This run uses the ASAP7 PDK with modified .lib files. The gates' delay, capacitance and power values were changed, so the results differ from those of the original ASAP7. The other PDK files (.lef, .gds, wire RC) are unchanged.

<file path="config.mk">
export PLATFORM = asap7
export DESIGN_NAME = rz_frame_tx
export DESIGN_NICKNAME = d
export VERILOG_FILES = /design/src/rtl/rz_frame_tx.sv
export SDC_FILE = /design/constraint.sdc
export NUM_CORES = 1
export LEC_CHECK = 0
export BC_NLDM_LIB_FILES = /design/modified/asap7sc7p5t_AO_RVT_FF_nldm_211120.lib /design/modified/asap7sc7p5t_INVBUF_RVT_FF_nldm_220122.lib /design/modified/asap7sc7p5t_OA_RVT_FF_nldm_211120.lib /design/modified/asap7sc7p5t_SIMPLE_RVT_FF_nldm_211120.lib /design/modified/asap7sc7p5t_SEQ_RVT_FF_nldm_220123.lib
export BUFFER_PORTS_ARGS = -buffer_cell BUFx2_ASAP7_75t_R
export CORE_ASPECT_RATIO = 1.75
export CORE_MARGIN = 1.5
export CORE_UTILIZATION = 50
export CORNER = BC
export CTS_BUF_LIST = BUFx4_ASAP7_75t_R
export DETAILED_ROUTE_END_ITERATION = 6
export PLACE_DENSITY = 0.69
export SLEW_MARGIN = 30
export SYNTH_ARGS = -nofsm -noshare
export SYNTH_HDL_FRONTEND = slang
export SYNTH_SLANG_ARGS = --single-unit
</file>
<file path="constraint.sdc">
# times in ps, capacitances in fF
create_clock -name clk -period 625 [get_ports clk]
set_input_delay 125 -clock clk [delete_from_list [all_inputs] [get_ports clk]]
set_output_delay 125 -clock clk [all_outputs]
set_load 1 [all_outputs]
</file>
<file path="src/rtl/rz_frame_tx.sv">
`default_nettype none
//------------------------------------------------------------------------------
// Module      : rz_frame_tx
// Description : Return-to-zero LED frame transmitter (WS2812-class strips).
//               Serialises pixel words MSB first with cycle-counted high/low
//               pulse widths and inserts a latch gap after each frame.
//               Optional macro RZ_BRIGHTNESS_EN adds a per-lane brightness
//               scaler applied when a word is accepted.
// Revision    : 1.0 - initial release
//------------------------------------------------------------------------------
module rz_frame_tx #(
   parameter int DATA_W    = 24,
   parameter int T_PERIOD  = 125,
   parameter int T0H       = 32,
   parameter int T1H       = 80,
   parameter int RESET_CYC = 30000
) (
   input  logic              clk,
   input  logic              rst_n,
   input  logic [DATA_W-1:0] in,
   input  logic              s_valid,
   input  logic              s_last,
   output logic              s_ready,
   output logic              out,
   output logic              busy,
   output logic              frame_done,
   output logic              underrun
`ifdef RZ_BRIGHTNESS_EN
   ,
   input  logic [7:0]        brightness
`endif
);

   localparam int C_CNT_MAX = (T_PERIOD > RESET_CYC) ? T_PERIOD : RESET_CYC;
   localparam int C_CNT_W   = (C_CNT_MAX > 1) ? $clog2(C_CNT_MAX) : 1;
   localparam int C_IDX_W   = $clog2(DATA_W);
   localparam int C_LANES   = DATA_W / 8;

   localparam logic [C_CNT_W-1:0] C_PERIOD_END = C_CNT_W'(T_PERIOD - 1);
   localparam logic [C_CNT_W-1:0] C_RESET_END  = C_CNT_W'(RESET_CYC - 1);
   localparam logic [C_CNT_W-1:0] C_T0H        = C_CNT_W'(T0H);
   localparam logic [C_CNT_W-1:0] C_T1H        = C_CNT_W'(T1H);
   localparam logic [C_IDX_W-1:0] C_IDX_LAST   = C_IDX_W'(DATA_W - 1);

   typedef enum logic [1:0] {
      ST_LATCH = 2'd0,
      ST_IDLE  = 2'd1,
      ST_BIT   = 2'd2
   } state_t;

   state_t              r_state;
   logic [C_CNT_W-1:0]  r_cnt;
   logic [C_IDX_W-1:0]  r_bit_idx;
   logic [DATA_W-1:0]   r_sh;
   logic                r_last;
   logic                r_had_data;
   logic                r_out;
   logic                r_frame_done;
   logic                r_underrun;

   logic [DATA_W-1:0]   w_load;
   logic                w_final;
   logic                w_accept;
   logic [C_CNT_W-1:0]  w_cnt_inc;
   logic [C_CNT_W-1:0]  w_thr;

`ifdef RZ_BRIGHTNESS_EN
   // Each 8-bit lane is scaled by (brightness+1)/256; 255 leaves it unchanged.
   for (genvar g = 0; g < C_LANES; g++) begin : g_lane
      logic [15:0] w_prod;
      assign w_prod = 16'(in[8*g +: 8]) * (16'(brightness) + 16'd1);
      assign w_load[8*g +: 8] = w_prod[15:8];
   end
`else
   assign w_load = in;
`endif

   // Last slot of the last bit of the current pixel: the only in-frame chance
   // to take the next word without a gap.
   assign w_final   = (r_state == ST_BIT) && (r_bit_idx == C_IDX_LAST) &&
                      (r_cnt == C_PERIOD_END);
   assign s_ready   = (r_state == ST_IDLE) || (w_final && !r_last);
   assign busy      = (r_state != ST_IDLE);
   assign w_accept  = s_valid && s_ready;
   assign w_cnt_inc = r_cnt + C_CNT_W'(1);
   assign w_thr     = r_sh[DATA_W-1] ? C_T1H : C_T0H;

   assign out        = r_out;
   assign frame_done = r_frame_done;
   assign underrun   = r_underrun;

   // Frame sequencer: latch gap, idle wait and bit-slot timing; out is the
   // registered level for the slot position reached after this edge.
   always_ff @(posedge clk or negedge rst_n) begin
      if (!rst_n) begin
         r_state      <= ST_LATCH;
         r_cnt        <= '0;
         r_bit_idx    <= '0;
         r_sh         <= '0;
         r_last       <= 1'b0;
         r_had_data   <= 1'b0;
         r_out        <= 1'b0;
         r_frame_done <= 1'b0;
         r_underrun   <= 1'b0;
      end else begin
         r_frame_done <= 1'b0;
         r_underrun   <= 1'b0;
         case (r_state)
            ST_LATCH: begin
               r_out <= 1'b0;
               if (r_cnt == C_RESET_END) begin
                  r_state      <= ST_IDLE;
                  r_cnt        <= '0;
                  r_frame_done <= r_had_data;
                  r_had_data   <= 1'b0;
               end else begin
                  r_cnt <= w_cnt_inc;
               end
            end
            ST_IDLE: begin
               r_out <= 1'b0;
               if (w_accept) begin
                  r_sh       <= w_load;
                  r_last     <= s_last;
                  r_had_data <= 1'b1;
                  r_cnt      <= '0;
                  r_bit_idx  <= '0;
                  r_state    <= ST_BIT;
                  r_out      <= 1'b1;
               end
            end
            ST_BIT: begin
               if (r_cnt != C_PERIOD_END) begin
                  r_cnt <= w_cnt_inc;
                  r_out <= (w_cnt_inc < w_thr);
               end else begin
                  r_cnt <= '0;
                  if (r_bit_idx != C_IDX_LAST) begin
                     // Next bit starts high whatever its value.
                     r_sh      <= {r_sh[DATA_W-2:0], 1'b0};
                     r_bit_idx <= r_bit_idx + C_IDX_W'(1);
                     r_out     <= 1'b1;
                  end else if (r_last) begin
                     r_state <= ST_LATCH;
                     r_out   <= 1'b0;
                  end else if (s_valid) begin
                     r_sh       <= w_load;
                     r_last     <= s_last;
                     r_had_data <= 1'b1;
                     r_bit_idx  <= '0;
                     r_out      <= 1'b1;
                  end else begin
                     // Starved mid-frame: latch whatever has been sent.
                     r_underrun <= 1'b1;
                     r_state    <= ST_LATCH;
                     r_out      <= 1'b0;
                  end
               end
            end
            default: begin
               r_state <= ST_LATCH;
               r_cnt   <= '0;
               r_out   <= 1'b0;
            end
         endcase
      end
   end

endmodule
`default_nettype wire

</file>
<file path="asap7_excerpts/config.mk">
# Some lines of asap7/config.mk
# The design's config.mk overrides what is set with ?=.
export DONT_USE_CELLS          = *x1p*_ASAP7* *xp*_ASAP7*
export DONT_USE_CELLS          += SDF* ICG*
export PLACE_DENSITY ?= 0.60
export MIN_ROUTING_LAYER       ?= M2
export MIN_CLK_ROUTING_LAYER   ?= M4
export MAX_ROUTING_LAYER       ?= M7
</file>
<file path="asap7_excerpts/tech.lef">
# Some lines of asap7/lef/asap7_tech_1x_201209.lef
LAYER M2
  TYPE ROUTING ;
  DIRECTION HORIZONTAL ;
  WIDTH 0.018 ;
  PITCH 0.045 0.036 ;
END M2
LAYER M3
  TYPE ROUTING ;
  DIRECTION VERTICAL ;
  PITCH 0.036 ;
  WIDTH 0.018 ;
END M3
LAYER M4
  TYPE ROUTING ;
  DIRECTION HORIZONTAL ;
  PITCH 0.048 ;
  WIDTH 0.024 ;
END M4
LAYER M5
  TYPE ROUTING ;
  DIRECTION VERTICAL ;
  PITCH 0.048 ;
  WIDTH 0.024 ;
END M5
LAYER M6
  TYPE ROUTING ;
  DIRECTION HORIZONTAL ;
  PITCH 0.064 ;
  WIDTH 0.032 ;
END M6
LAYER M7
  TYPE ROUTING ;
  DIRECTION VERTICAL ;
  PITCH 0.064 ;
  WIDTH 0.032 ;
  TYPE ROUTING ;
  DIRECTION VERTICAL ;
END M7
# Some lines of asap7/lef/asap7sc7p5t_28_R_1x_220121a.lef
SITE asap7sc7p5t
  CLASS CORE ;
  SIZE 0.054 BY 0.270 ;
END asap7sc7p5t
</file>
<file path="asap7_excerpts/setRC.tcl">
# Some lines of asap7/setRC.tcl
# Resistance in kohm and capacitance in fF, per um of wire. Final timing uses extracted values instead.
set_layer_rc -layer M2 -resistance 4.62311E-02 -capacitance 1.84542E-01
set_layer_rc -layer M3 -resistance 3.63251E-02 -capacitance 1.53955E-01
set_layer_rc -layer M4 -resistance 2.03083E-02 -capacitance 1.89434E-01
set_layer_rc -layer M5 -resistance 1.93005E-02 -capacitance 1.71593E-01
set_layer_rc -layer M6 -resistance 1.18619E-02 -capacitance 1.76146E-01
set_layer_rc -layer M7 -resistance 1.25311E-02 -capacitance 1.47030E-01
set_wire_rc -signal -resistance 3.23151E-02 -capacitance 1.73323E-01
set_wire_rc -clock -resistance 5.13971E-02 -capacitance 1.44549E-01
</file>
<file path="asap7_excerpts/modified/cells.lib">
/* modified .lib (not the original values) */
/* An excerpt, not the whole library; the values are the modified ones that the flow read. It holds,
   for a selection of cell families, the type with the most total area after synthesis (run 1). It
   also covers part of the worst setup path after layout (run 1). Delay tables are given for some
   arcs of that path, cut to the rows and columns near its slews and loads. The other tables are
   samples, cut to their first index points. Units and nominal conditions, the same in each file,
   are given once. Everything else is left out. */
/* /design/modified/asap7sc7p5t_AO_RVT_FF_nldm_211120.lib (modified) */
library (asap7sc7p5t_AO_RVT_FF_nldm_211120) {
  delay_model : table_lookup;
  capacitive_load_unit (1,ff);
  leakage_power_unit : "1pW";
  time_unit : "1ps";
  voltage_unit : "1V";
  nom_voltage : 0.77;
  lu_table_template (delay_template_7x7_x1) {
    variable_1 : input_net_transition;
    variable_2 : total_output_net_capacitance;
  }
  power_lut_template (power_template_7x7_x1) {
    variable_1 : input_transition_time;
    variable_2 : total_output_net_capacitance;
  }
  cell (AO21x1_ASAP7_75t_R) {
    area : 0.08748;
    pin (Y) {
      direction : output;
      function : "(A1 * A2) + (B)";
      timing () {
        related_pin : "A1";
        timing_sense : positive_unate;
        timing_type : combinational;
        cell_fall (delay_template_7x7_x1) {
          index_1 ("20, 40, 80");
          index_2 ("0.72, 1.44");
          values ( \
            "24.3999, 27.2827", \
            "29.9129, 32.8606", \
            "37.8134, 40.9519" \
          );
        }
      }
    }
    pin (A1) {
      direction : input;
      capacitance : 0.589008;
    }
    pin (A2) {
      direction : input;
      capacitance : 0.602464;
    }
    pin (B) {
      direction : input;
      capacitance : 0.60274;
    }
  }
  cell (AOI21x1_ASAP7_75t_R) {
    area : 0.11664;
    leakage_power () {
      value : 79.1767;
    }
    pin (Y) {
      direction : output;
      function : "(!A1 * !B) + (!A2 * !B)";
      internal_power () {
        related_pin : "B";
        when : "(!A1 * !A2)";
        rise_power (power_template_7x7_x1) {
          index_1 ("5, 10, 20");
          index_2 ("0.36, 0.72, 1.44");
          values ( \
            "0.201376, 0.204341, 0.207422", \
            "0.197987, 0.199632, 0.202534", \
            "0.200619, 0.201207, 0.202263" \
          );
        }
      }
    }
    pin (A1) {
      direction : input;
      capacitance : 1.1778;
    }
    pin (A2) {
      direction : input;
      capacitance : 1.03528;
    }
    pin (B) {
      direction : input;
      capacitance : 1.17954;
    }
  }
}
/* /design/modified/asap7sc7p5t_INVBUF_RVT_FF_nldm_220122.lib (modified) */
library (asap7sc7p5t_INVBUF_RVT_FF_nldm_211120) {
  lu_table_template (delay_template_7x7_x1) {
    variable_1 : input_net_transition;
    variable_2 : total_output_net_capacitance;
  }
  cell (BUFx2_ASAP7_75t_R) {
    area : 0.0729;
    leakage_power () {
      value : 89.588;
    }
    pin (Y) {
      direction : output;
      function : "A";
      timing () {
        related_pin : "A";
        timing_sense : positive_unate;
        timing_type : combinational;
        cell_fall (delay_template_7x7_x1) {
          index_1 ("10, 20");
          index_2 ("1.44, 2.88");
          values ( \
            "18.0396, 20.6941", \
            "21.7903, 24.4553" \
          );
        }
      }
    }
    pin (A) {
      direction : input;
      capacitance : 0.709762;
    }
  }
  cell (INVx1_ASAP7_75t_R) {
    area : 0.04374;
    leakage_power () {
      value : 32.29;
    }
    pin (Y) {
      direction : output;
      function : "!A";
      timing () {
        related_pin : "A";
        timing_sense : negative_unate;
        timing_type : combinational;
        cell_rise (delay_template_7x7_x1) {
          index_1 ("5, 10, 20");
          index_2 ("0.72, 1.44");
          values ( \
            "6.84692, 9.45037", \
            "8.79538, 11.6673", \
            "11.5528, 15.3676" \
          );
        }
      }
    }
    pin (A) {
      direction : input;
      capacitance : 0.635856;
    }
  }
}
/* /design/modified/asap7sc7p5t_OA_RVT_FF_nldm_211120.lib (modified) */
library (asap7sc7p5t_OA_RVT_FF_nldm_211120) {
  lu_table_template (delay_template_7x7_x1) {
    variable_1 : input_net_transition;
    variable_2 : total_output_net_capacitance;
  }
  power_lut_template (power_template_7x7_x1) {
    variable_1 : input_transition_time;
    variable_2 : total_output_net_capacitance;
  }
  cell (OA211x2_ASAP7_75t_R) {
    area : 0.11664;
    leakage_power () {
      value : 165.904;
    }
    pin (Y) {
      direction : output;
      function : "(A1 * B * C) + (A2 * B * C)";
      timing () {
        related_pin : "A1";
        timing_sense : positive_unate;
        timing_type : combinational;
        cell_rise (delay_template_7x7_x1) {
          index_1 ("5, 10");
          index_2 ("1.44, 2.88");
          values ( \
            "18.0039, 20.6865", \
            "19.3242, 21.9178" \
          );
        }
      }
      internal_power () {
        related_pin : "C";
        when : "(!A1 * A2 * B)";
        rise_power (power_template_7x7_x1) {
          index_1 ("5, 10");
          index_2 ("1.44, 2.88, 5.76");
          values ( \
            "0.212846, 0.218411, 0.226975", \
            "0.210873, 0.216249, 0.224887" \
          );
        }
      }
    }
    pin (A1) {
      direction : input;
      capacitance : 0.481638;
    }
    pin (A2) {
      direction : input;
      capacitance : 0.507673;
    }
    pin (B) {
      direction : input;
      capacitance : 0.388945;
    }
    pin (C) {
      direction : input;
      capacitance : 0.398062;
    }
  }
}
/* /design/modified/asap7sc7p5t_SIMPLE_RVT_FF_nldm_211120.lib (modified) */
library (asap7sc7p5t_SIMPLE_RVT_FF_nldm_250407) {
  lu_table_template (delay_template_7x7) {
    variable_1 : input_net_transition;
    variable_2 : total_output_net_capacitance;
  }
  cell (AND3x1_ASAP7_75t_R) {
    area : 0.08748;
    cell_leakage_power : 52.8755;
    leakage_power () {
      value : 52.8755;
    }
    pin (Y) {
      direction : output;
      function : "(A * B * C)";
      timing () {
        related_pin : "A";
        timing_sense : positive_unate;
        timing_type : combinational;
        cell_rise (delay_template_7x7) {
          index_1 ("5, 10");
          index_2 ("0.72, 1.44");
          values ( \
            "23.8913, 27.7742", \
            "25.7959, 29.6573" \
          );
        }
      }
    }
    pin (A) {
      direction : input;
      capacitance : 0.646789;
    }
    pin (B) {
      direction : input;
      capacitance : 0.606323;
    }
    pin (C) {
      direction : input;
      capacitance : 0.638963;
    }
  }
  cell (NAND2x1_ASAP7_75t_R) {
    area : 0.08748;
    cell_leakage_power : 56.2276;
    leakage_power () {
      value : 56.2276;
    }
    pin (Y) {
      direction : output;
      function : "(!A) + (!B)";
      timing () {
        related_pin : "B";
        timing_sense : negative_unate;
        timing_type : combinational;
        cell_rise (delay_template_7x7) {
          index_1 ("20, 40");
          index_2 ("1.44, 2.88, 5.76, 11.52");
          values ( \
            "20.6724, 27.7963, 40.2796, 64.8822", \
            "27.3539, 36.7062, 51.3373, 76.0772" \
          );
        }
      }
    }
    pin (A) {
      direction : input;
      capacitance : 1.30557;
    }
    pin (B) {
      direction : input;
      capacitance : 1.30747;
    }
  }
  cell (NAND3x1_ASAP7_75t_R) {
    area : 0.16038;
    pin (Y) {
      direction : output;
      function : "(!A) + (!B) + (!C)";
      timing () {
        related_pin : "C";
        timing_sense : negative_unate;
        timing_type : combinational;
        cell_rise (delay_template_7x7) {
          index_1 ("20, 40, 80");
          index_2 ("1.44, 2.88, 5.76");
          values ( \
            "28.9515, 35.401, 47.9574", \
            "38.6094, 46.2336, 59.2617", \
            "52.835, 62.6622, 79.4068" \
          );
        }
      }
    }
    pin (A) {
      direction : input;
      capacitance : 1.71902;
    }
    pin (B) {
      direction : input;
      capacitance : 1.67217;
    }
    pin (C) {
      direction : input;
      capacitance : 1.61343;
    }
  }
  cell (NOR2x1_ASAP7_75t_R) {
    area : 0.08748;
    cell_leakage_power : 53.6713;
    leakage_power () {
      value : 53.6713;
    }
    pin (Y) {
      direction : output;
      function : "(!A * !B)";
      timing () {
        related_pin : "B";
        timing_sense : negative_unate;
        timing_type : combinational;
        cell_fall (delay_template_7x7) {
          index_1 ("40, 80");
          index_2 ("1.44, 2.88");
          values ( \
            "21.1947, 29.2108", \
            "27.2157, 37.7536" \
          );
        }
      }
    }
    pin (A) {
      direction : input;
      capacitance : 0.936918;
    }
    pin (B) {
      direction : input;
      capacitance : 0.949603;
    }
  }
  cell (OR3x1_ASAP7_75t_R) {
    area : 0.08748;
    cell_leakage_power : 125.228;
    leakage_power () {
      value : 125.228;
    }
    pin (Y) {
      direction : output;
      function : "(A) + (B) + (C)";
      timing () {
        related_pin : "A";
        timing_sense : positive_unate;
        timing_type : combinational;
        cell_rise (delay_template_7x7) {
          index_1 ("5, 10, 20");
          index_2 ("0.72, 1.44, 2.88");
          values ( \
            "11.9826, 14.4793, 19.159", \
            "13.6706, 16.1705, 20.8591", \
            "15.9763, 18.5122, 23.265" \
          );
        }
      }
    }
    pin (A) {
      direction : input;
      capacitance : 0.810582;
    }
    pin (B) {
      direction : input;
      capacitance : 0.760352;
    }
    pin (C) {
      direction : input;
      capacitance : 0.801372;
    }
  }
  cell (TIEHIx1_ASAP7_75t_R) {
    area : 0.04374;
    cell_leakage_power : 1.1416;
    leakage_power () {
      value : 1.1416;
    }
    pin (H) {
      direction : output;
      function : "1";
    }
  }
  cell (XNOR2x2_ASAP7_75t_R) {
    area : 0.16038;
    cell_leakage_power : 126.579;
    leakage_power () {
      value : 126.579;
    }
    pin (Y) {
      direction : output;
      function : "(A * B) + (!A * !B)";
      timing () {
        related_pin : "A";
        timing_sense : non_unate;
        timing_type : combinational;
        cell_rise (delay_template_7x7) {
          index_1 ("5, 10");
          index_2 ("1.44, 2.88, 5.76");
          values ( \
            "24.4677, 27.1432, 31.9467", \
            "25.831, 28.5129, 33.3116" \
          );
        }
      }
    }
    pin (A) {
      direction : input;
      capacitance : 0.930726;
    }
    pin (B) {
      direction : input;
      capacitance : 0.872332;
    }
  }
}
/* /design/modified/asap7sc7p5t_SEQ_RVT_FF_nldm_220123.lib (modified) */
library (asap7sc7p5t_SEQ_RVT_FF_nldm_220123) {
  lu_table_template (delay_template_7x7) {
    variable_1 : input_net_transition;
    variable_2 : total_output_net_capacitance;
  }
  power_lut_template (passive_power_template_7x1) {
    variable_1 : input_transition_time;
  }
  cell (DFFASRHQNx1_ASAP7_75t_R) {
    area : 0.37908;
    leakage_power () {
      value : 282.193;
    }
    pin (QN) {
      direction : output;
      function : "IQN";
      timing () {
        related_pin : "CLK";
        timing_sense : non_unate;
        timing_type : rising_edge;
        cell_fall (delay_template_7x7) {
          index_1 ("20, 40, 80");
          index_2 ("2.88, 5.76, 11.52");
          values ( \
            "47.5222, 56.4789, 70.9241", \
            "51.3701, 60.3341, 74.7882", \
            "56.4961, 65.456, 79.9255" \
          );
        }
      }
    }
    pin (CLK) {
      direction : input;
      capacitance : 0.417616;
      internal_power () {
        when : "(!D * !RESETN * !SETN * !QN)";
        rise_power (passive_power_template_7x1) {
          index_1 ("5, 10");
          values ( \
            "0.371295, 0.365923" \
          );
        }
      }
    }
    pin (D) {
      direction : input;
      capacitance : 0.517446;
    }
    pin (RESETN) {
      direction : input;
      capacitance : 0.666414;
    }
    pin (SETN) {
      direction : input;
      capacitance : 0.966502;
    }
    ff (IQN,IQNN) {
      clear : "!SETN";
      clocked_on : "CLK";
      next_state : "!D";
      preset : "!RESETN";
    }
  }
}
</file>
The following results are with the modified .lib, not the original.
; After elaboration in Yosys (flattened, before gate mapping)
; Index checks and enable logic that the tools add are counted.
[totals]
register_bits = 51
out_inout_bits = 5
input_bits = 28
word_cells = 92
[op_classes]
n_eq_ne = 17
mux = 50
n_lt_le_gt_ge = 1
add_sub_neg = 2
n_reduce_logical = 13
[op_table]
columns = operator, n
row1 = $mux W24, 5
row2 = $pmux W24 S2, 1
row3 = $mux W15, 3
row4 = $pmux W15 S3, 1
row5 = $mux W5, 5
row6 = $mux W1, 23
row7 = $add A15 B1 Y15 const B, 1
row8 = $eq A15 B15 Y1 const B, 1
row9 = $eq A15 B7 Y1 const B, 1
row10 = $lt A15 B7 Y1, 1
row11 = $ne A15 B7 Y1 const B, 1
row12 = $mux W2, 6
row13 = $ne A2 B2 Y1 const B, 6
row14 = $pmux W5 S2, 1
row15 = $reduce_and A5 Y1, 2
row16 = $mux W7, 1
row17 = $reduce_and A7 Y1, 1
row18 = $ne A3 B2 Y1 const B, 2
row19 = $pmux W2 S3, 1
row20 = $add A5 B1 Y5 const B, 1
row21 = $eq A5 B5 Y1 const B, 1
row22 = $ne A5 B5 Y1 const B, 1
row23 = $logic_and A1 B1 Y1, 4
row24 = $pmux W1 S2, 2
row25 = 11 further kinds, 11

; Longest topological paths before layout
; Gate-level depths: netlist (run 1).
[depth]
ltp_word = 8
ltp_mapped = 9
ltp_nobuf = 6

; Worst setup path before layout (run 1)
; Ideal clock, no wire load.
[synth_timing]
kind = register -> output
from = reg r_cnt[11]
to = out s_ready
path_stages_with_launch = 7
t_arrival_ps = 207.5
setup_slack_ps = 292.5
n_path_buf = 1
required_ps = 500.0
cell_sequence = DFFASRHQNx1 -> BUFx3 -> NAND3x1 -> NOR2x1 -> NAND2x1 -> NOR2x1 -> AO21x1
[synth_between]
elab_chain_cells = 4
[synth_rtl]
columns = element, line
row1 = "start, declared", 52  ; logic [C_CNT_W-1:0] r_cnt;
row2 = "start signal, assigned", 117  ; r_cnt <= w_cnt_inc;
row3 = "start signal, assigned", 134  ; r_cnt <= w_cnt_inc;
row4 = $eq A15 B7 Y1, 81  ; (r_cnt == C_PERIOD_END);
row5 = $logic_and A1 B1 Y1, 80  ; assign w_final = (r_state == ST_BIT) && (r_bit_idx == C_IDX_LAST) &&
row6 = $logic_and A1 B1 Y1, 82  ; assign s_ready = (r_state == ST_IDLE) || (w_final && !r_last);
row7 = $logic_or A1 B1 Y1, 82
row8 = "end, declared", 23  ; output logic s_ready,
; No other way between the ends.

; Final worst setup path (run 1)
; Ends and elaborated chain as after synthesis.

; The excerpt's cells in the synthesized netlist (run 1)
[synth_cells_by_type]
columns = lib_cell, n, area_um2
row1 = DFFASRHQNx1, 51, 19.333
row2 = AOI21x1, 25, 2.916
row3 = OA211x2, 25, 2.916
row4 = NAND2x1, 29, 2.537
row5 = AO21x1, 19, 1.662
row6 = AND3x1, 14, 1.225
row7 = INVx1, 28, 1.225
row8 = OR3x1, 9, 0.787
row9 = BUFx2, 10, 0.729
row10 = NOR2x1, 6, 0.525
row11 = XNOR2x2, 3, 0.481
row12 = NAND3x1, 1, 0.160
row13 = TIEHIx1, 1, 0.044
row14 = other types (24), 66, 7.815
row15 = all cells, 287, 42.355

; Slew, load and delay along the final worst setup path (run 1)
; Extracted parasitics: loads include the wires, and delays are computed at the effective capacitance, not at the whole load.
[layout_launch]
kind = register -> output
launch_clk_at_ps = 53.1
[layout_arcs]
columns = lib_cell, pins, edges, wire_delay_in_ps, input_transition_ps, load_cap_fF, cell_delay_ps
row1 = DFFASRHQNx1, CLK to QN, rise to fall, 0.0, 22.0, 7.08, 60.0
row2 = NAND3x1, C to Y, fall to rise, 0.3, 45.1, 3.59, 51.5
row3 = NOR2x1, B to Y, rise to fall, 0.6, 60.0, 2.64, 31.8
row4 = NAND2x1, B to Y, fall to rise, 0.2, 38.8, 4.53, 44.3
row5 = NOR2x1, A to Y, rise to fall, 0.3, 58.5, 1.45, 28.0
row6 = AO21x1, A1 to Y, fall to fall, 0.1, 31.1, 0.80, 27.7
row7 = BUFx2, A to Y, fall to fall, 0.1, 10.5, 1.20, 17.8
[layout_capture]
t_arrival_ps = 316.0
required_ps = 500.0
setup_slack_ps = 184.0

The following results are with the modified .lib, not the original.
==> run summary, run 1 <==
Clock latency at the later pin of the worst-skew pair: 53 ps
DRC marker count from the first detailed-route iteration: 57
Length of routed wiring on M2: 271 um
Achievable frequency: 2270 MHz
Effective utilization at floorplan: 0.516
Avg Synthesized Cell Area: 0.148 um^2
Post-detailed-route wirelength per cell: 1.70 um
Cell family contributing the most delay on the critical path: simple AND/OR/NAND/NOR gates
Number of distinct library cells after synthesis: 37
Synth warnings: 1
Combined buffer and inverter count along the critical path: 1
Critical Path Slowest Stage Cell: DFFASRHQNx1
Endpoint kind of the worst setup timing path: output port
Post-synth ARST share: 1.00
Post-detailed-route count of antenna-violating nets: 0
Via count: 3013
Largest stage delay, worst path: 60 ps
Detailed placement HPWL: 559 um
Count of state elements after synthesis: 51
Crit path cell chain: NAND3x1, NOR2x1, NAND2x1, NOR2x1, AO21x1, BUFx2
Number of failing hold endpoints at the final stage: 0
Area growth from synthesis to layout: 16.5%
Static leakage: 32.6 nW
Final nets: 392
Top fanout value on the critical path: 7
Minimum hold slack: 38.2 ps
Dominant cell type by count on the critical path: NOR2x1
Time the worst path needs with I/O delays and setup: 441 ps
Result of the run: finished, final reports clean
Total Die Area: 151 um^2
Number of global-route vias before repair: 2766
Post-Synthesis Cells: 287
Core footprint: 82.1 um^2
RSZ-0062 raised after global routing: no
Ant. Diodes: 0
Total GRT Usage: 0.0644
Cell Pwr Density: 3780 nW/um^2
Arrival time of the worst setup path: 316 ps
Row Count: 44
Launching element type of the critical path: register
Deepest level of the CTS H-tree: 2
Height of the chip: 15.2 um
Sequential cell area: 19.3 um^2
Horiz. Die Dim: 9.96 um
Post-CTS Resized: 0
Post-CTS Setup Bufs: 0
Clk pin slew, worst setup/hold paths: 22 ps
Number of port buffers: 32
Length of routed M3 wiring: 418 um
Cell area after synthesis: 42.4 um^2
Sum of M4 wire segment lengths after detailed routing: 50 um
Pin count of the biggest net entering global routing: 52
Clock Tree Root: BUFx4
Final-report setup violation count: 0
Worst-Margin Slew: 185 ps
Worst voltage drop across the vdd grid: 986 uV
Fillers: 449
MaxCap Viol Count: 0
Fraction of final layout cells with drive strength greater than 1: 0.260
Post-Route Setup TNS: 0 ps
Grt total ovfl: 0
Critical path data required time: 500 ps
Seq/Total Area, Yosys: 0.456
Top Ports: 33
Most used flip-flop cell after synthesis: DFFASRHQNx1
Clock buffers created by TritonCTS: 5
Final-report max-slew violation count: 0
DR vias/cell: 6.65
Remaining DRCs: 0
Maximum buffer depth of the clock tree: 2
Setup Skew: 3.17 ps
Total wire length after detailed routing: 771 um
Clock net sink count: 51
Wire length of the first global-routing pass: 1.29 mm
Hold crit path type: reg2reg
Quantity of hold-fixing buffers added after cts: 0
Area used by multi-input combinational logic: 20.6 um^2
Final Wtd Congestion: 0.537
Classification of the worst setup path: reg2out
Max transition margin: 0.423
Crit share post-route: 0.706
Number of optimization iterations in the first detailed-route pass: 3
TritonCTS clock tree: done
==> Yosys cell counts (5+ instances only) <==
cell         number  area (um^2)
DFFASRHQNx1      51         19.3
OA211x2          25         2.92
OAI21x1           7        0.816
AO21x1           19         1.66
OR3x1             9        0.787
AOI21x1          25         2.92
AND3x1           14         1.22
BUFx2            10        0.729
NAND2x1          29         2.54
OR4x1             7        0.714
INVx1            28         1.22
OA21x2            5        0.510
NOR2x1            6        0.525
==> metrics by stage <==
step	instances	area (um^2)	power [W]	setup slack, ps	util
2_1_floorplan	337	44.5	0.000124	292	-
3_3_place_gp	443	48.4	0.000132	252	0.589
3_5_place_dp	445	48.6	0.000132	248	0.592
4_1_cts	453	49.3	0.000188	188	0.601
5_1_grt	453	49.3	0.000194	175	0.601
6_report	453	49.3	0.000187	184	0.601
==> worst reg2reg max path, stage delays in order (launching register included) <==
cell and delay [ps]:
DFFASRHQNx1 57, INVx1 49, AND2x4 53, NAND2x2 65
BUFx3 63, NAND2x1 28, OA211x2 32, AOI21x1 13
==> registers in the layout, indices dropped and copies added, names as in the netlist <==
register,count
r_last,1
r_bit_idx,5
r_state,2
underrun,1
r_cnt,15
r_had_data,1
out,1
r_sh,24
frame_done,1
==> metal layers <==
metal / vias up / part of all wire / GRT usage
M4: 30 / 0.065 / 0.0153
M3: 141 / 0.54 / 0.142
M2: 1709 / 0.35 / 0.129
M1: 1133 / - / -
M7: - / 0 / 0
M5: 0 / 0.040 / 0.0244
M6: 0 / 0 / 0
==> placed cells by master, fill, tap and decap left out, types with 7 or more instances in the layout <==
cell	count
OR4x1	7
AND3x1	14
AOI21x1	25
OAI21x1	7
AO21x1	19
BUFx2	32
NAND2x1	28
OR3x1	9
TIEHIx1	51
INVx1	29
DFFASRHQNx1	51
OA211x2	25
==> report_power, final <==
group / total, W / switching [W] / internal [W]
Combinational: 0.0000211 / 0.0000134 / 0.00000773
Sequential: 0.000108 / 0.00000402 / 0.000104
Clock: 0.0000577 / 0.0000353 / 0.0000223
==> cell families after synthesis <==
logic type | count (synthesis) | synth area share
other | 1 | 0.00103
xor gates and xnor gates | 4 | 0.0151
and+or+nand+nor | 91 | 0.210
AOI/OAI and AO/OA | 97 | 0.260
DFF | 51 | 0.456
buffers and inverters | 43 | 0.0578
==> cell type report <==
type,count,area share
multi-input cells,192,0.417
flip-flops and latches,51,0.392
repair buffers,35,0.0544
well taps,88,0.0520
tie cells,51,0.0452
inverters,28,0.0248
clock buffers,5,0.0103
clock inverters,3,0.00384
==> worst paths after layout <==
path	start	endpoint	slack, ps	cells past startpoint
min reg2reg	r_sh[13]$_DFFE_PN0P_	r_sh[13]$_DFFE_PN0P_	38	1
min in group asynchronous	rst_n	r_sh[4]$_DFFE_PN0P_	102	1
max reg2reg	r_state[1]$_DFFE_PN0P_	r_sh[18]$_DFFE_PN0P_	253	7
max in group asynchronous	rst_n	r_sh[19]$_DFFE_PN0P_	481	1
max	r_cnt[11]$_DFFE_PN0P_	s_ready	184	6
min	r_sh[13]$_DFFE_PN0P_	r_sh[13]$_DFFE_PN0P_	38	1
Power figures use the tool's default switching activity.
==> run 2, diff against run 1 <==
--- a/config.mk
+++ b/config.mk
@@ -13,7 +13,7 @@
 export CORNER = BC
 export CTS_BUF_LIST = BUFx4_ASAP7_75t_R
 export DETAILED_ROUTE_END_ITERATION = 6
-export PLACE_DENSITY = 0.69
+export PLACE_DENSITY = 0.72
 export SLEW_MARGIN = 30
 export SYNTH_ARGS = -nofsm -noshare
 export SYNTH_HDL_FRONTEND = slang
==> constraint.sdc (replaced) <==
# times in ps, capacitances in fF
create_clock -name clk -period 350 [get_ports clk]
set_input_delay 70 -clock clk [delete_from_list [all_inputs] [get_ports clk]]
set_output_delay 70 -clock clk [all_outputs]
set_load 1 [all_outputs]
The following results are with the modified .lib, not the original.
==> run summary, run 2 (same netlist as run 1, synthesis figures left out) <==
Length of routed M3 wiring: 477 um (was 418 um)
Final nets: 414 (was 392)
Switching part of the total power: 0.285 (was 0.282)
Cells on Worst Hold Path: 2 (was 1)
Area growth from synthesis to layout: 20.9% (was 16.5%)
Worst Hold End: r_last$_DFFE_PN0P_ (was r_sh[13]$_DFFE_PN0P_)
Fraction of final layout cells with drive strength greater than 1: 0.302 (was 0.260)
Clock buffers created by TritonCTS: 5 (unchanged)
Combinational share of power: 0.122 (was 0.113)
Final-report setup violation count: 0 (unchanged)
Setup Skew: 3.26 ps (was 3.17 ps)
Sum of M4 wire segment lengths after detailed routing: 46 um (was 50 um)
Worst r2r dst: r_sh[15]$_DFFE_PN0P_ (was r_sh[18]$_DFFE_PN0P_)
Horiz. Die Dim: 9.96 um (unchanged)
Top fanout value on the critical path: 3 (was 7)
Clock Tree Root: BUFx4 (unchanged)
MaxCap Viol Count: 0 (unchanged)
Worst-Margin Slew: 173 ps (was 185 ps)
Clock net sink count: 51 (unchanged)
Max transition margin: 0.460 (was 0.423)
Static leakage: 35.1 nW (was 32.6 nW)
Post-layout total power: 0.000337 W (was 0.000187 W)
Clk pin slew, worst setup/hold paths: 23 ps (was 22 ps)
Detailed placement HPWL: 615 um (was 559 um)
Number of optimization iterations in the first detailed-route pass: 2 (was 3)
Clock latency at the later pin of the worst-skew pair: 53 ps (about the same)
Launch instance of the worst register-to-register path: r_cnt[9]$_DFFE_PN0P_ (was r_state[1]$_DFFE_PN0P_)
Final Wtd Congestion: 0.514 (was 0.537)
TritonCTS clock tree: done (unchanged)
Crit share post-route: 0.986
Row Count: 44 (unchanged)
DR vias/cell: 6.49 (was 6.65)
Critical path data required time: 280 ps (was 500 ps)
Register-to-register path setup slack: 43 ps (was 253 ps)
Switching component of the power: 0.0000960 W (was 0.0000527 W)
Post-detailed-route count of antenna-violating nets: 0 (unchanged)
Classification of the worst setup path: reg2out (unchanged)
Total Die Area: 151 um^2 (unchanged)
Worst voltage drop across the vdd grid: 2810 uV (was 986 uV)
Hold crit path type: in2reg (was reg2reg)
Number of port buffers: 32 (unchanged)
Post-CTS Resized: 0 (unchanged)
Non-filler instance count after layout: 475 (was 453)
Reg2reg path depth: 8 (was 7)
Post-detailed-route wirelength per cell: 1.75 um (was 1.70 um)
Highest-count cells in the layout ignoring fill and taps: DFFASRHQNx1 (51), TIEHIx1 (51), BUFx2 (32) (unchanged)
Top Ports: 33 (unchanged)
Internal Power: 0.000241 W (was 0.000134 W)
Final-report max-slew violation count: 0 (unchanged)
Total GRT Usage: 0.0685 (was 0.0644)
Largest register by flop count: r_sh (unchanged)
Core footprint: 82.1 um^2 (unchanged)
Minimum hold slack: 37.8 ps (was 38.2 ps)
Time the worst path needs with I/O delays and setup: 345 ps
Via count: 3083 (was 3013)
Maximum buffer depth of the clock tree: 2 (unchanged)
Number of failing hold endpoints at the final stage: 0 (unchanged)
Height of the chip: 15.2 um (unchanged)
Achievable frequency: 2900 MHz
Cell count after placement: 453 (was 445)
Length of routed wiring on M2: 277 um (was 271 um)
Arrival time of the worst setup path: 275 ps (was 316 ps)
Result of the run: finished, final reports clean (unchanged)
Hold_sp: s_last (was r_sh[13]$_DFFE_PN0P_)
Number of global-route vias before repair: 2877 (was 2766)
Leading registers by flop count: r_sh (24), r_cnt (15), r_bit_idx (5) (unchanged)
Flip-flop count of the largest register, all copies and words added: 24 (unchanged)
Sequential fraction of design power: 0.570 (was 0.578)
Effective utilization at floorplan: 0.516 (unchanged)
Launching element type of the critical path: register (unchanged)
Ant. Diodes: 0 (unchanged)
Deepest level of the CTS H-tree: 2 (unchanged)
Cell Pwr Density: 6580 nW/um^2 (was 3780 nW/um^2)
Endpoint kind of the worst setup timing path: output port (unchanged)
Wire length of the first global-routing pass: 1.36 mm (was 1.29 mm)
Quantity of hold-fixing buffers added after cts: 0 (unchanged)
Total wire length after detailed routing: 830 um (was 771 um)
Pin count of the biggest net entering global routing: 52 (unchanged)
Remaining DRCs: 0 (unchanged)
Clk pwr share: 0.308 (was 0.309)
Post-Route Setup TNS: 0 ps (unchanged)
DRC marker count from the first detailed-route iteration: 63 (was 57)
Grt total ovfl: 0 (unchanged)
run 2: changes by cell type in the layout (fill, tap and decap cells not counted), sizes merged:
cell,delta
BUF,+22
run 2: final cells by class:
cell class | count | area [um^2]
fill | 474 | 30.9
multi-input combinational | 192 | 20.6
sequential | 51 | 19.3
timing repair buffer | 57 | 4.58
tap | 88 | 2.57
tie | 51 | 2.23
inverter | 28 | 1.22
clock buffer | 5 | 0.510
clock inverter | 3 | 0.190
run 2: stage by stage:
step	instance area, um^2	util	setup slack (ps)
4_1_cts	50.3	0.612	3.58
5_1_grt	51.2	0.624	-0.642
3_3_place_gp	49.3	0.600	48.0
2_1_floorplan	44.5	-	55.2
6_report	51.2	0.624	5.05
3_5_place_dp	49.3	0.600	48.0
run 2: how the worst max path moves through the flow:
| stage | startpoint | to | slack (ps) |
|---|---|---|---|
| 6_report | r_cnt[9]$_DFFE_PN0P_ | s_ready | 5 |
| 5_1_grt | r_cnt[9]$_DFFE_PN0P_ | s_ready | -0.6 |
| 4_1_cts | r_cnt[0]$_DFFE_PN0P_ | s_ready | 4 |
| 3_5_place_dp | r_cnt[7]$_DFFE_PN0P_ | r_sh[13]$_DFFE_PN0P_ | 48 |
| 3_3_place_gp | r_cnt[7]$_DFFE_PN0P_ | r_sh[16]$_DFFE_PN0P_ | 48 |
| 2_1_floorplan | r_cnt[0]$_DFFE_PN0P_ | r_bit_idx[3]$_DFFE_PN0P_ | 55 |
run 2: worst max-delay path, stage by stage (launching register included):
cell and delay (ps):
DFFASRHQNx1 50, NAND3x1 36, NOR2x1 31, NAND2x1 35, NOR2x1 24, AO21x1 26, BUFx2 18
run 2: power groups by stage:
stage	sequential [W]	combinational, W	clock [W]
floorplan	0.000197	0.0000237	0
global placement	0.000198	0.0000393	0
detailed placement	0.000198	0.0000396	0
CTS	0.000192	0.0000399	0.000107
global route	0.000193	0.0000435	0.000113
finish	0.000192	0.0000413	0.000104
run 2: routing by layer:
layer,share of wire,track usage,vias to the layer above
M7,0,0,-
M6,0,0,0
M5,0.035,0.0219,0
M4,0.055,0.0137,25
M3,0.57,0.159,136
M2,0.33,0.133,1745
M1,-,-,1177
run 2: what timing repair did:
action / 4_1_cts / 5_1_grt
setup buffers: 3 / 11
setup endpoints to repair: 1 / 1
pin swaps: 1 / 3
gates cloned: 0 / 0
==> run 3, diff against run 2 <==
--- a/config.mk
+++ b/config.mk
@@ -9,11 +9,11 @@
 export BUFFER_PORTS_ARGS = -buffer_cell BUFx2_ASAP7_75t_R
 export CORE_ASPECT_RATIO = 1.75
 export CORE_MARGIN = 1.5
-export CORE_UTILIZATION = 50
+export CORE_UTILIZATION = 55
 export CORNER = BC
 export CTS_BUF_LIST = BUFx4_ASAP7_75t_R
 export DETAILED_ROUTE_END_ITERATION = 6
-export PLACE_DENSITY = 0.72
+export PLACE_DENSITY = 0.78
 export SLEW_MARGIN = 30
 export SYNTH_ARGS = -nofsm -noshare
 export SYNTH_HDL_FRONTEND = slang
The following results are with the modified .lib, not the original.
==> run summary, run 3 (same netlist as run 1, synthesis figures left out) <==
Result of the run: finished, final reports clean (unchanged)
Classification of the worst setup path: reg2out (unchanged)
Clock latency at the later pin of the worst-skew pair: 53 ps (about the same)
Height of the chip: 14.6 um (was 15.2 um)
Final-report max-slew violation count: 0 (unchanged)
Clock net sink count: 51 (unchanged)
Ant. Diodes: 0 (unchanged)
Detailed placement HPWL: 574 um (was 615 um)
Highest-count cells in the layout ignoring fill and taps: DFFASRHQNx1 (51), TIEHIx1 (51), BUFx2 (32) (unchanged)
Endpoint kind of the worst setup timing path: output port (unchanged)
Sum of M4 wire segment lengths after detailed routing: 44 um (was 46 um)
Static leakage: 34.2 nW (was 35.1 nW)
Cell family contributing the most delay on the critical path: simple AND/OR/NAND/NOR gates (unchanged)
TritonCTS clock tree: done (unchanged)
RSZ-0062 raised after global routing: no
Post-layout total power: 0.000334 W (was 0.000337 W)
DRC marker count from the first detailed-route iteration: 55 (was 63)
Max transition margin: 0.478 (was 0.460)
Total Die Area: 141 um^2 (was 151 um^2)
Remaining DRCs: 0 (unchanged)
Final nets: 406 (was 414)
Core footprint: 74.7 um^2 (was 82.1 um^2)
Clk pin slew, worst setup/hold paths: 23 ps (about the same)
Clock Tree Root: BUFx4 (unchanged)
Via count: 3001 (was 3083)
Maximum buffer depth of the clock tree: 2 (unchanged)
Total GRT Usage: 0.0680 (was 0.0685)
Flip-flop count of the largest register, all copies and words added: 24 (unchanged)
Horiz. Die Dim: 9.63 um (was 9.96 um)
Cells on Worst Hold Path: 1 (was 2)
DR vias/cell: 6.48 (was 6.49)
Time the worst path needs with I/O delays and setup: 340 ps (was 345 ps)
Clock buffers created by TritonCTS: 5 (unchanged)
Length of routed M3 wiring: 443 um (was 477 um)
Top Ports: 33 (unchanged)
Length of routed wiring on M2: 258 um (was 277 um)
Row Count: 42 (was 44)
Deepest level of the CTS H-tree: 2 (unchanged)
Area growth from synthesis to layout: 19.0% (was 20.9%)
Fraction of final layout cells with drive strength greater than 1: 0.288 (was 0.302)
Post-detailed-route wirelength per cell: 1.67 um (was 1.75 um)
Number of port buffers: 32 (unchanged)
Quantity of hold-fixing buffers added after cts: 0 (unchanged)
MaxCap Viol Count: 0 (unchanged)
Largest stage delay, worst path: 54 ps (was 50 ps)
Total wire length after detailed routing: 771 um (was 830 um)
Final-report setup violation count: 0 (unchanged)
Hold crit path type: reg2reg (was in2reg)
Leading registers by flop count: r_sh (24), r_cnt (15), r_bit_idx (5) (unchanged)
Top fanout value on the critical path: 6 (was 3)
Final Wtd Congestion: 0.543 (was 0.514)
Worst-Margin Slew: 167 ps (was 173 ps)
Worst voltage drop across the vdd grid: 2000 uV (was 2810 uV)
Crit share post-route: 0.973 (was 0.986)
Cell Pwr Density: 6620 nW/um^2 (was 6580 nW/um^2)
Arrival time of the worst setup path: 270 ps (was 275 ps)
Grt total ovfl: 0 (unchanged)
Number of optimization iterations in the first detailed-route pass: 4 (was 2)
Achievable frequency: 2940 MHz (was 2900 MHz)
Critical Path Slowest Stage Cell: DFFASRHQNx1 (unchanged)
Post-detailed-route count of antenna-violating nets: 0 (unchanged)
Largest register by flop count: r_sh (unchanged)
Critical path data required time: 280 ps (about the same)
Crit path cell chain: AND4x1, AND5x2, NAND2x1, NOR2x1, AO21x1, BUFx2 (was NAND3x1, NOR2x1, NAND2x1, NOR2x1, AO21x1, BUFx2)
Launching element type of the critical path: register (unchanged)
Reg2reg path depth: 6 (was 8)
Cell depth of the worst setup path: 6 (unchanged)
Number of failing hold endpoints at the final stage: 0 (unchanged)
Pin count of the biggest net entering global routing: 52 (unchanged)
Wire length of the first global-routing pass: 1.26 mm (was 1.36 mm)
Setup Skew: 3.73 ps (was 3.26 ps)
Highest metal layer with signal wires: M5 (unchanged)
Effective utilization at floorplan: 0.567 (was 0.516)
Post-CTS Resized: 0 (unchanged)
Combined buffer and inverter count along the critical path: 1 (unchanged)
Number of global-route vias before repair: 2804 (was 2877)
Post-Route Setup TNS: 0 ps (unchanged)
run 3: worst paths after layout:
path / startpoint / slack (ps) / to
max: r_cnt[13]$_DFFE_PN0P_ / 10 / s_ready
min: r_sh[18]$_DFFE_PN0P_ / 39 / r_sh[18]$_DFFE_PN0P_
max reg2reg: r_cnt[13]$_DFFE_PN0P_ / 46 / r_bit_idx[4]$_DFFE_PN0P_
min reg2reg: r_sh[18]$_DFFE_PN0P_ / 39 / r_sh[18]$_DFFE_PN0P_
max in group asynchronous: rst_n / 268 / r_sh[14]$_DFFE_PN0P_
min in group asynchronous: rst_n / 51 / r_sh[4]$_DFFE_PN0P_
run 3: area by class of cell:
cell class | instances | area, um^2
Multi-Input combinational cell | 192 | 20.6
Sequential cell | 51 | 19.3
Clock inverter | 3 | 0.175
Inverter | 28 | 1.22
Fill cell | 418 | 24.3
Tie cell | 51 | 2.23
Tap cell | 84 | 2.45
Clock buffer | 5 | 0.510
Timing Repair Buffer | 49 | 3.88
run 3: repair_timing:
item                       4_1_cts  5_1_grt
pin swaps                        1        0
setup endpoints to repair        1        1
setup buffers                    2        5
run 3: report_power, final:
group	switching, W	internal [W]
registers	0.00000657	0.000185
clock network	0.0000624	0.0000394
logic	0.0000249	0.0000150
run 3: per-layer routing:
metal  vias up  global-route usage
M6           0                   0
M1        1161                   -
M7           -                   0
M3         132               0.159
M2        1679               0.132
M5           0              0.0220
M4          29              0.0140
run 3: through the flow:
stage,hold slack (ps),utilization,cell area [um^2],cells,setup WS [ps]
4_1_cts,37.7,0.669,50.0,458,4.12
5_1_grt,36.2,0.674,50.4,463,0.0633
6_report,38.6,0.674,50.4,463,9.62
3_5_place_dp,38.3,0.657,49.1,448,45.5
3_3_place_gp,37.8,0.657,49.1,448,48.9
2_1_floorplan,36.8,-,44.5,337,55.2
